$ cat src/rtl/mem_port_arbiter_if.sv
// Bundle of the fetch port, data port and memory-controller bus seen by mem_port_arbiter.
// master is the arbiter's view; slave is the CPU/memory environment's view.
interface mem_port_arbiter_if;
    logic        i_req;
    logic [31:0] i_adr;
    logic        i_ack;
    logic [31:0] i_rdata;
    logic        i_err;
    logic        d_req;
    logic        d_we;
    logic [31:0] d_adr;
    logic [31:0] d_wdata;
    logic        d_ack;
    logic [31:0] d_rdata;
    logic        d_err;
    logic        mem_cs;
    logic        mem_wren;
    logic [31:0] mem_adr;
    logic [31:0] mem_wdata;
    logic [31:0] mem_rdata;
    logic        mem_rdy;
    logic        mem_error;

    modport master (
        input  i_req, i_adr, d_req, d_we, d_adr, d_wdata, mem_rdata, mem_rdy, mem_error,
        output i_ack, i_rdata, i_err, d_ack, d_rdata, d_err, mem_cs, mem_wren, mem_adr, mem_wdata
    );
    modport slave (
        output i_req, i_adr, d_req, d_we, d_adr, d_wdata, mem_rdata, mem_rdy, mem_error,
        input  i_ack, i_rdata, i_err, d_ack, d_rdata, d_err, mem_cs, mem_wren, mem_adr, mem_wdata
    );
endinterface

$ cat src/rtl/mem_port_arbiter.sv
// Serialises the CPU fetch and data ports onto one memory bus, with misalignment
// and timeout detection. One transfer in flight: IDLE -> ISSUE -> WAIT -> DONE.
module mem_port_arbiter #(
    parameter int TIMEOUT_CYCLES  = 256,
    parameter int DATA_STREAK_MAX = 4
) (
    input logic clk,
    input logic rst,
    mem_port_arbiter_if.master bus
);
    localparam int TW = $clog2(TIMEOUT_CYCLES + 1);
    localparam int SW = $clog2(DATA_STREAK_MAX + 1);

    typedef enum logic [1:0] {IDLE, ISSUE, WAIT, DONE} state_t;

    state_t        state, state_n;
    logic          cs, cs_n, wren, wren_n, gnt_d, gnt_d_n, err, err_n;
    logic [31:0]   adr, adr_n, wdata, wdata_n, rdata, rdata_n;
    logic [SW-1:0] streak, streak_n;
    logic [TW-1:0] tcnt, tcnt_n;
    logic          pick_i, ack_i, ack_d;
    logic [31:0]   sel_adr;

    always_ff @(posedge clk or negedge rst) begin
        if (!rst) begin
            state  <= IDLE;
            cs     <= 1'b0;
            wren   <= 1'b0;
            gnt_d  <= 1'b0;
            err    <= 1'b0;
            adr    <= '0;
            wdata  <= '0;
            rdata  <= '0;
            streak <= '0;
            tcnt   <= '0;
        end else begin
            state  <= state_n;
            cs     <= cs_n;
            wren   <= wren_n;
            gnt_d  <= gnt_d_n;
            err    <= err_n;
            adr    <= adr_n;
            wdata  <= wdata_n;
            rdata  <= rdata_n;
            streak <= streak_n;
            tcnt   <= tcnt_n;
        end
    end

    // Fetch wins only when data has had its full streak, or data is not asking.
    assign pick_i  = bus.i_req && (!bus.d_req || streak == SW'(DATA_STREAK_MAX));
    assign sel_adr = pick_i ? bus.i_adr : bus.d_adr;

    always_comb begin
        state_n  = state;
        cs_n     = cs;
        wren_n   = wren;
        gnt_d_n  = gnt_d;
        err_n    = err;
        adr_n    = adr;
        wdata_n  = wdata;
        rdata_n  = rdata;
        streak_n = streak;
        tcnt_n   = '0;
        case (state)
            IDLE: begin
                if (bus.i_req || bus.d_req) begin
                    gnt_d_n  = !pick_i;
                    adr_n    = sel_adr;
                    wdata_n  = pick_i ? 32'h0 : bus.d_wdata;
                    err_n    = 1'b0;
                    rdata_n  = '0;
                    if (pick_i)
                        streak_n = '0;
                    else if (streak != SW'(DATA_STREAK_MAX))
                        streak_n = streak + SW'(1);
                    if (sel_adr[1:0] != 2'b00) begin
                        // Misaligned: complete with error without touching the bus.
                        err_n   = 1'b1;
                        wren_n  = 1'b0;
                        state_n = DONE;
                    end else begin
                        cs_n    = 1'b1;
                        wren_n  = !pick_i && bus.d_we;
                        state_n = ISSUE;
                    end
                end
            end
            ISSUE: begin
                if (bus.mem_error) begin
                    cs_n    = 1'b0;
                    wren_n  = 1'b0;
                    err_n   = 1'b1;
                    state_n = DONE;
                end else begin
                    state_n = WAIT;
                end
            end
            WAIT: begin
                tcnt_n = tcnt + TW'(1);
                if (bus.mem_rdy) begin
                    cs_n    = 1'b0;
                    wren_n  = 1'b0;
                    tcnt_n  = '0;
                    state_n = DONE;
                    if (bus.mem_error)
                        err_n = 1'b1;
                    else if (!wren)
                        rdata_n = bus.mem_rdata;
                end else if (tcnt == TW'(TIMEOUT_CYCLES - 1)) begin
                    cs_n    = 1'b0;
                    wren_n  = 1'b0;
                    err_n   = 1'b1;
                    tcnt_n  = '0;
                    state_n = DONE;
                end
            end
            DONE: state_n = IDLE;
            default: state_n = IDLE;
        endcase
    end

    assign ack_i = (state == DONE) && !gnt_d;
    assign ack_d = (state == DONE) && gnt_d;

    assign bus.i_ack     = ack_i;
    assign bus.i_err     = ack_i && err;
    assign bus.i_rdata   = ack_i ? rdata : 32'h0;
    assign bus.d_ack     = ack_d;
    assign bus.d_err     = ack_d && err;
    assign bus.d_rdata   = ack_d ? rdata : 32'h0;
    assign bus.mem_cs    = cs;
    assign bus.mem_wren  = wren;
    assign bus.mem_adr   = adr;
    assign bus.mem_wdata = wdata;
endmodule

$ cat src/flat_wrapper.sv
// flat-port wrapper written by rule: the top's interface ports become plain ports
module mem_port_arbiter_flat 
#(
    parameter int TIMEOUT_CYCLES  = 256,
    parameter int DATA_STREAK_MAX = 4
)
  (clk, rst, bus_i_req, bus_i_adr, bus_d_req, bus_d_we, bus_d_adr, bus_d_wdata, bus_mem_rdata, bus_mem_rdy, bus_mem_error, bus_i_ack, bus_i_rdata, bus_i_err, bus_d_ack, bus_d_rdata, bus_d_err, bus_mem_cs, bus_mem_wren, bus_mem_adr, bus_mem_wdata);
  mem_port_arbiter_if bus_i ();
  input logic clk;
  input logic rst;
  input wire logic [$bits(bus_i.i_req)-1:0] bus_i_req;
  input wire logic [$bits(bus_i.i_adr)-1:0] bus_i_adr;
  input wire logic [$bits(bus_i.d_req)-1:0] bus_d_req;
  input wire logic [$bits(bus_i.d_we)-1:0] bus_d_we;
  input wire logic [$bits(bus_i.d_adr)-1:0] bus_d_adr;
  input wire logic [$bits(bus_i.d_wdata)-1:0] bus_d_wdata;
  input wire logic [$bits(bus_i.mem_rdata)-1:0] bus_mem_rdata;
  input wire logic [$bits(bus_i.mem_rdy)-1:0] bus_mem_rdy;
  input wire logic [$bits(bus_i.mem_error)-1:0] bus_mem_error;
  output wire logic [$bits(bus_i.i_ack)-1:0] bus_i_ack;
  output wire logic [$bits(bus_i.i_rdata)-1:0] bus_i_rdata;
  output wire logic [$bits(bus_i.i_err)-1:0] bus_i_err;
  output wire logic [$bits(bus_i.d_ack)-1:0] bus_d_ack;
  output wire logic [$bits(bus_i.d_rdata)-1:0] bus_d_rdata;
  output wire logic [$bits(bus_i.d_err)-1:0] bus_d_err;
  output wire logic [$bits(bus_i.mem_cs)-1:0] bus_mem_cs;
  output wire logic [$bits(bus_i.mem_wren)-1:0] bus_mem_wren;
  output wire logic [$bits(bus_i.mem_adr)-1:0] bus_mem_adr;
  output wire logic [$bits(bus_i.mem_wdata)-1:0] bus_mem_wdata;
  assign bus_i.i_req = bus_i_req;
  assign bus_i.i_adr = bus_i_adr;
  assign bus_i.d_req = bus_d_req;
  assign bus_i.d_we = bus_d_we;
  assign bus_i.d_adr = bus_d_adr;
  assign bus_i.d_wdata = bus_d_wdata;
  assign bus_i.mem_rdata = bus_mem_rdata;
  assign bus_i.mem_rdy = bus_mem_rdy;
  assign bus_i.mem_error = bus_mem_error;
  assign bus_i_ack = bus_i.i_ack;
  assign bus_i_rdata = bus_i.i_rdata;
  assign bus_i_err = bus_i.i_err;
  assign bus_d_ack = bus_i.d_ack;
  assign bus_d_rdata = bus_i.d_rdata;
  assign bus_d_err = bus_i.d_err;
  assign bus_mem_cs = bus_i.mem_cs;
  assign bus_mem_wren = bus_i.mem_wren;
  assign bus_mem_adr = bus_i.mem_adr;
  assign bus_mem_wdata = bus_i.mem_wdata;
  mem_port_arbiter #(.TIMEOUT_CYCLES(TIMEOUT_CYCLES), .DATA_STREAK_MAX(DATA_STREAK_MAX)) u_core (.clk(clk), .rst(rst), .bus(bus_i));
endmodule
$ cat config.mk
export PLATFORM = ihp-sg13g2
export DESIGN_NAME = mem_port_arbiter_flat
export DESIGN_NICKNAME = d
export VERILOG_FILES = /design/src/rtl/mem_port_arbiter_if.sv /design/src/rtl/mem_port_arbiter.sv /design/src/flat_wrapper.sv
export SDC_FILE = /design/constraint.sdc
export NUM_CORES = 1
export LEC_CHECK = 0
export BUFFER_PORTS_ARGS = -buffer_cell sg13g2_buf_2
export CORE_ASPECT_RATIO = 0.5
export CORE_MARGIN = 25
export CORE_UTILIZATION = 46
export CTS_CLUSTER_DIAMETER = 30
export DETAILED_ROUTE_END_ITERATION = 6
export PLACE_DENSITY = 0.76
export SYNTH_ARGS = -nofsm -noshare
export SYNTH_HDL_FRONTEND = slang
export SYNTH_SLANG_ARGS = --single-unit
export TNS_END_PERCENT = 30
$ cat constraint.sdc
create_clock -name clk -period 1.41 [get_ports clk]
set_input_delay 0.282 -clock clk [delete_from_list [all_inputs] [get_ports clk]]
set_output_delay 0.282 -clock clk [all_outputs]
set_load 0.1 [all_outputs]
# [After elaboration in Yosys (flattened, before gate mapping)]
# Index checks and enable logic that the tools add are counted.
[totals] in_bits=135 word_cells=83 regBits=114
[classes] eq_ne=13 muxes=35 add_sub_neg=2 n_reduce_logical=23
[ops] operator="32-bit 2-to-1 mux" count=8
[ops] operator="32-bit case mux with 2 select lines" count=1
[ops] operator="9-bit 2-to-1 mux" count=3
[ops] operator="1-bit 2-to-1 mux" count=13
[ops] operator="2-bit inequality test (second input constant)" count=5
[ops] operator="5-bit AND reduction" count=2
[ops] operator="9-bit by 1-bit adder with 9-bit output (second input constant)" count=1
[ops] operator="9-bit by 8-bit == test with 1-bit output (second input constant)" count=1
[ops] operator="1-bit case mux with 3 select lines" count=3
[ops] operator="2-bit 2-to-1 mux" count=4
[ops] operator="2-bit case mux with 4 select lines" count=1
[ops] operator="1-bit logical AND" count=6
[ops] operator="3-bit 2-to-1 mux" count=2
[ops] operator="3-bit AND reduction" count=2
[ops] operator="2-bit nonzero test" count=3
[ops] operator="2-bit == test (second input constant)" count=2
[ops] operator="2-bit AND reduction" count=2
[ops] operator="4-bit AND reduction" count=1
[ops] operator="3-bit by 1-bit adder with 3-bit output (second input constant)" count=1
[ops] operator="3-bit == test (second input constant)" count=1
[ops] operator="1-bit zero test" count=3
[ops] operator="3-bit by 2-bit inequality test with 1-bit output (second input constant)" count=1
[ops] operator="3-bit inequality test (second input constant)" count=1
[ops] operator="3-bit nonzero test" count=1
[ops] operator="4 further kinds" count=5

# [Longest topological paths before layout]
# Gate-level depths: netlist (run 1).
[logic_depth] ltp_word=8 mapped_depth=8 mapped_depth_nobuf=4

# [Worst setup path before layout (run 1)]
# Ideal clock, no wire load.
[synth_path] kind="register -> output" startpoint="reg u_core.state[1]" endpoint="out bus_d_rdata[22]" path_stages_with_launch=6 arrival_time_ns=1.380 slack_ns=-0.252 n_path_buf=3 cell_sequence="dfrbpq_1 -> buf_16 -> and3_1 -> buf_1 -> buf_1 -> and2_1"
[synth_via] elab_chain_len=3
[synth_rtl] item="from (decl)" line="mem_port_arbiter.sv:16" rtl="state_t state, state_n;"
[synth_rtl] item="from (signal assigned)" line="mem_port_arbiter.sv:37" rtl="state <= state_n;"
[synth_rtl] item="2-bit == test" line="mem_port_arbiter.sv:124" rtl="assign ack_d = (state == DONE) && gnt_d;"
[synth_rtl] item="1-bit logical AND" line="mem_port_arbiter.sv:124"
[synth_rtl] item="net bus_d_ack" line="flat_wrapper.sv:23" rtl="output wire logic [$bits(bus_i.d_ack)-1:0] bus_d_ack;"
[synth_rtl] item="32-bit 2-to-1 mux" line="mem_port_arbiter.sv:131" rtl="assign bus.d_rdata = ack_d ? rdata : 32'h0;"
[synth_rtl] item="to (decl)" line="flat_wrapper.sv:24" rtl="output wire logic [$bits(bus_i.d_rdata)-1:0] bus_d_rdata;"
# The timed path passes the listed nets, and every way through them passes these cells.

# [Worst setup path after layout (run 1)]
[layout_path] startpoint="reg u_core.gnt_d" endpoint="out bus_d_rdata[4]"
[layout_via] elab_chain_len=2
[layout_rtl] item="from (decl)" line="mem_port_arbiter.sv:17" rtl="logic cs, cs_n, wren, wren_n, gnt_d, gnt_d_n, err, err_n;"
[layout_rtl] item="from (signal assigned)" line="mem_port_arbiter.sv:40" rtl="gnt_d <= gnt_d_n;"
[layout_rtl] item="1-bit logical AND" line="mem_port_arbiter.sv:124"
[layout_rtl] item="32-bit 2-to-1 mux" line="mem_port_arbiter.sv:131"
# No other way between the ends.

==> results of run 1 <==
[what timing repair did]
item / CTS / global route
setup endpoints to repair: 68 / 103
setup buffers: 4 / 0
gates resized for setup: 56 / 15
cloned: 0 / 0
pin swaps: 2 / 5
[registers in the layout, summed over array words and instances (netlist names)]
| register | cells |
|---|---|
| u_core.tcnt | 9 |
| u_core.gnt_d | 1 |
| u_core.streak | 3 |
| u_core.bus.mem_wdata | 32 |
| u_core.err | 1 |
| u_core.bus.mem_wren | 1 |
| u_core.bus.mem_adr | 32 |
| u_core.state | 2 |
| u_core.bus.mem_cs | 1 |
| u_core.rdata | 32 |
[cell type report]
| type | instances | area [µm²] |
|---|---|---|
| clock buffers | 49 | 1500 |
| fillers | 866 | 5280 |
| repair buffers | 399 | 6000 |
| inverters | 6 | 32.7 |
| multi-input cells | 473 | 4790 |
| clock inverters | 14 | 76.2 |
| flip-flops and latches | 114 | 5590 |
[cells in the final DEF (no fill, tap or decap), types with 2 or more instances in the layout]
cell,n
xor2_1,5
nor2_1,14
dfrbpq_2,3
nand4_1,37
and4_1,2
or2_1,5
nor2_2,3
buf_16,78
mux2_1,32
xnor2_1,3
nand2b_1,5
inv_1,20
a21oi_1,5
dfrbpq_1,111
nor2b_1,4
a22oi_1,2
a21o_1,33
nand2_1,102
buf_2,221
o21ai_1,40
buf_1,93
nand3_1,69
and2_2,60
buf_4,4
nand3b_1,4
buf_8,52
and2_1,38
[where the power goes]
part	internal (mW)	total [mW]	switching [mW]
Combinational	3.05	8.92	5.88
Sequential	6.23	6.74	0.514
Clock	3.38	4.72	1.34
[worst min path at each step]
stage / cells after the start / end / slack [ns] / from
2_1_floorplan: 2 / u_core.tcnt[8] / 0.26 / u_core.tcnt[8]
3_3_place_gp: 2 / u_core.tcnt[8] / 0.27 / u_core.tcnt[8]
3_5_place_dp: 2 / u_core.tcnt[8] / 0.27 / u_core.tcnt[8]
4_1_cts: 3 / u_core.bus.mem_wdata[1] / 0.08 / bus_d_wdata[1]
5_1_grt: 3 / u_core.bus.mem_wdata[13] / 0.07 / bus_d_wdata[13]
6_report: 3 / u_core.bus.mem_wdata[22] / 0.1 / bus_d_wdata[22]
[routing by layer]
layer / share of wire / global-route usage / vias up / routed length, µm
Metal1: - / - / 3118 / -
Metal2: 0.60 / 0.293 / 2997 / 20300
Metal4: 0.053 / 0.00427 / 3 / 1810
Metal3: 0.35 / 0.128 / 250 / 11800
Metal5: 0.00062 / 0 / - / 21
[worst register-to-register path: stages (launching register included)]
cell      delay, ns
dfrbpq_2       0.19
buf_1          0.11
buf_2          0.11
or2_1          0.16
nor2_2         0.10
buf_8          0.10
buf_8          0.07
buf_1          0.10
buf_2          0.10
nand4_1        0.15
nand3_1        0.08
[cell families (layout without fill, tap and decap cells)]
group                  count (synthesis)  in the layout  synth area share
flip-flops                           114            114             0.500
AO/OA/AOI/OAI                         82             82            0.0786
XOR/XNOR                               8              8            0.0104
buffers and inverters                 70            468            0.0815
multiplexers                          32             32            0.0520
AND/OR/NAND/NOR                      351            351             0.278
==> impl_metrics.yaml, run 1 <==
place:
  hpwl_mm: 26.7
  place_area_mm2: 0.0162
  portBuffers: 268
  dpl_worst_slack_ns: 0.00136
  dp_cells: 988
  place_congestion: 0.566
critical_path:
  startpoint_type: "flip-flop"
  max_stage_delay_ns: 0.24
  crit_end: "bus_d_rdata[4]"
  critPathLaunch: "u_core.gnt_d"
  r2r_cells: 10
  cp_max_fo: 8
  required_ns: 1.13
  path_buf_inv: 2
  critical_path_cell_count: 4
  worstSetupEndpointType: "primary output"
  reg2reg_slack_ns: 0.03
  crit_arrival_ns: 1.16
  cp_slowest_cell: "and3_2"
  crit_chain: "and3_2 > buf_8 > and2_2 > buf_16"
  timing.rr.start: "u_core.state[1]"
  path_class: "flip-flop to primary output"
  crit_family: "simple AND/OR/NAND/NOR gates"
  worstReg2RegEnd: "u_core.bus.mem_adr[2]"
clock_tree:
  cts_made_buffers: 49
  hold_buffers: 0
  clock_path_buffers: 3
  htree_levels: 5
  clk_pin_slew_ns: 0.02
  clk_latency_ns: 0.36
  clock_tree.root_cell: "buf_8"
  cts_tree: "done"
  clock-sinks: 114
floorplan:
  taps: 0
  fp.coreArea_mm2: 0.0233
  fp.dieW_um: 270
  die_area_mm2: 0.0433
  start_util: 0.480
  dieHeight_um: 160
  ios: 269
  fp-row-count: 28
logic_synthesis:
  yosys-top-cells-count: "114 x dfrbpq_1, 102 x nand2_1, 98 x and2_1"
  syn_nets: 792
  ys_seq_elements: 114
  seq_area_frac_synth: 0.500
  post-synth-top-area-cell: "dfrbpq_1"
  synthCells: 657
  syn_area_per_cell_um2: 17.0
  ys.flop_type: "dfrbpq_1"
  synth.area.top_cells: "dfrbpq_1 50%, and2_1 8.0%, nand2_1 6.6%, nand3_1 5.6%, mux2_1 5.2%"
  yosysMostFrequentCell: "dfrbpq_1"
  synth.distinct_cells: 35
  synth_top_area_frac: 0.500
  syn_area_mm2: 0.0112
  yosysWarnings: 1
layout:
  synthToLayoutAreaGrowth_pct: 61.0
  design_area_mm2: 0.0180
  layout.nets: 1178
  antenna_cells: 0
  fin_util: 0.773
  final_layout_size_suffix_gt1_frac: 0.404
  final_cells: 1055
worst_hold_path:
  hold_class: "input port to flip-flop"
global_routing:
  grt_max_degree: 17
  antenna_found_initial: 0
  grt-ovfl-total: 0
  grt_pass1_wl_mm: 50.2
  grt_pass1_vias: 6432
  grt_usage: 0.102
flow_run:
  maxCapViolations: 0
drt:
  wire_per_inst_um: 32.2
  drtIter0Drc: 568
  route.detailed.drc: 0
  routed_wl_mm: 34.0
  via_count: 6368
  avgViaCountPerCell: 6.04
  ant_nets: 0
  firstDrtPassIters: 5
outcome:
  status: "complete, but fails checks"
  violations: "max-fanout violations, negative setup slack"
timing:
  slew_viol_final: 0
  fmax_mhz: 694
  layout_setup_ws_ns: -0.0306
  setup_viol: 31
  hold_violations: 0
  period_minus_slack_ns: 1.44
  drv_fanout: 1
  skew_ns: 0.00891
  rsz0062_at_grt: "yes"
  maxSlewHeadroom: 0.859
  fin_crit_sh: 1.02
  fin_setup_tns_ns: -0.447
  worst_pin_slew_ns: 0.354
  whs_ns: 0.0956
pwr:
  vdd_drop_max_mv: 9.75
  leakage_nw: 568
  total_power_mw: 20.4
  power_density_mw_per_mm2: 1130
(Power assumes the default switching activity.)
==> run 2: changes to the inputs <==
Settings changed: BUFFER_PORTS_ARGS -buffer_cell sg13g2_buf_2 to default, DONT_BUFFER_PORTS from default to 1, PLACE_DENSITY 0.76 to default.
==> impl_metrics.yaml, run 2 (synthesis results as in run 1) <==
drt:
  firstDrtPassIters: 5
  drtIter0Drc: 342
  ant_nets: 0
  via_count: 5227
  avgViaCountPerCell: 6.35
  wl_metal4_um: 695
  top_layer: "Metal5"
  routed_wl_mm: 29.4
  wl_metal3_mm: 11.5
  wl_metal2_mm: 17.1
  wire_per_inst_um: 35.7
  route.detailed.drc: 0
layout:
  design_area_mm2: 0.0148
  layout.nets: 946
  synthToLayoutAreaGrowth_pct: 32.2
  layout_common_cells: "111 x dfrbpq_1, 101 x nand2_1, 100 x buf_8, 79 x and2_1, 69 x nand3_1"
  nFillCells: 1099
  final_layout_size_suffix_gt1_frac: 0.222
  final_common_cell: "dfrbpq_1"
  antenna_cells: 0
  final_cells: 823
pwr:
  power_density_mw_per_mm2: 1290
  vdd_drop_max_mv: 15.9
  leakage_nw: 689
clock_tree:
  clock_tree.root_cell: "buf_8"
  htree_levels: 5
  cts_tree: "done"
  clock-sinks: 114
  clock_path_buffers: 3
  cts_made_buffers: 49
  clk_pin_slew_ns: 0.02
  clk_latency_ns: 0.36
flow_run:
  maxCapViolations: 0
timing:
  drv_fanout: 1
  fmax_mhz: 705
  setup_viol: 3
  period_minus_slack_ns: 1.42
  worst_pin_slew_ns: 0.491
  fin_setup_tns_ns: -0.0190
  rsz0062_at_grt: "yes"
  layout_setup_ws_ns: -0.00802
  whs_ns: 0.0308
  skew_ns: 0.00587
  hold_violations: 0
  maxSlewHeadroom: 0.804
  slew_viol_final: 0
  fin_crit_sh: 1.01
place:
  portBuffers: 0
  place_area_mm2: 0.0129
  hpwl_mm: 23.2
  place_congestion: 0.578
  dpl_worst_slack_ns: 0.0376
  dp_cells: 751
critical_path:
  crit_arrival_ns: 1.14
  path_class: "flip-flop to primary output"
  crit_family: "buffers and inverters"
  cp_max_fo: 6
  max_stage_delay_ns: 0.20
  startpoint_type: "flip-flop"
  path_buf_inv: 3
  required_ns: 1.13
  crit_chain: "nand2_2 > nor2_2 > buf_8 > buf_2 > and2_1 > buf_8"
  worstSetupEndpointType: "primary output"
  cp_slowest_cell: "dfrbpq_2"
  crit_top_cell: "buf_8"
  reg2reg_slack_ns: 0.12
floorplan:
  taps: 0
  die_area_mm2: 0.0433
  dieHeight_um: 160
  start_util: 0.480
  fp.dieW_um: 270
  fp.coreArea_mm2: 0.0233
  fp-row-count: 28
  ios: 269
global_routing:
  grt_pass1_vias: 5428
  antenna_found_initial: 0
  grt_usage: 0.0871
  grt_pass1_wl_mm: 42.7
  grt-ovfl-total: 0
  grt_max_degree: 115
worst_hold_path:
  hold_class: "input port to asynchronous set/reset pin"
outcome:
  violations: "max-fanout violations, negative setup slack"
  status: "complete, but fails checks"
run 2: path summary, 6_finish.rpt:
check,from,endpoint,depth (start not counted)
worst min-delay path,rst,u_core.bus.mem_adr[25],0
max in group asynchronous,rst,u_core.rdata[8],0
worst max register to register,u_core.streak[1],u_core.bus.mem_adr[16],8
worst max-delay path,u_core.state[1],bus_i_rdata[11],6
worst min register to register,u_core.tcnt[8],u_core.tcnt[8],2
min in group clk,bus_d_wdata[17],u_core.bus.mem_wdata[17],2
run 2: layout make-up:
type / instances / area (µm²) / area share
clock inverters: 14 / 76.2 / 0.00516
clock buffers: 49 / 1500 / 0.102
multi-input cells: 473 / 4720 / 0.320
flip-flops and latches: 114 / 5590 / 0.378
repair buffers: 167 / 2850 / 0.193
inverters: 6 / 32.7 / 0.00221
run 2: layer usage:
metal / track usage / vias up
Metal5: 0 / -
Metal2: 0.232 / 2466
Metal1: - / 2648
Metal3: 0.128 / 111
Metal4: 0 / 2
run 2: through the flow:
stage / utilization / power, mW
after detailed placement: 0.554 / 14.2
final: 0.635 / 19.1
after CTS: 0.629 / 19.1
after global routing: 0.635 / 19.8
after floorplan: - / 12.7
after global placement: 0.554 / 14.1
run 2: repair_timing:
item | in CTS | in global routing
hold buffers | 0 | 4
hold endpoints to repair | 0 | 4
setup buffers | 5 | 0
endpoints found under the setup margin | 68 | 85
resized for setup | 25 | 16
pin swaps | 11 | 5
run 2: where the power goes:
group          internal [mW]  switching (mW)
Clock                   3.38            1.33
Sequential              6.23            3.41
Combinational           2.17            2.58
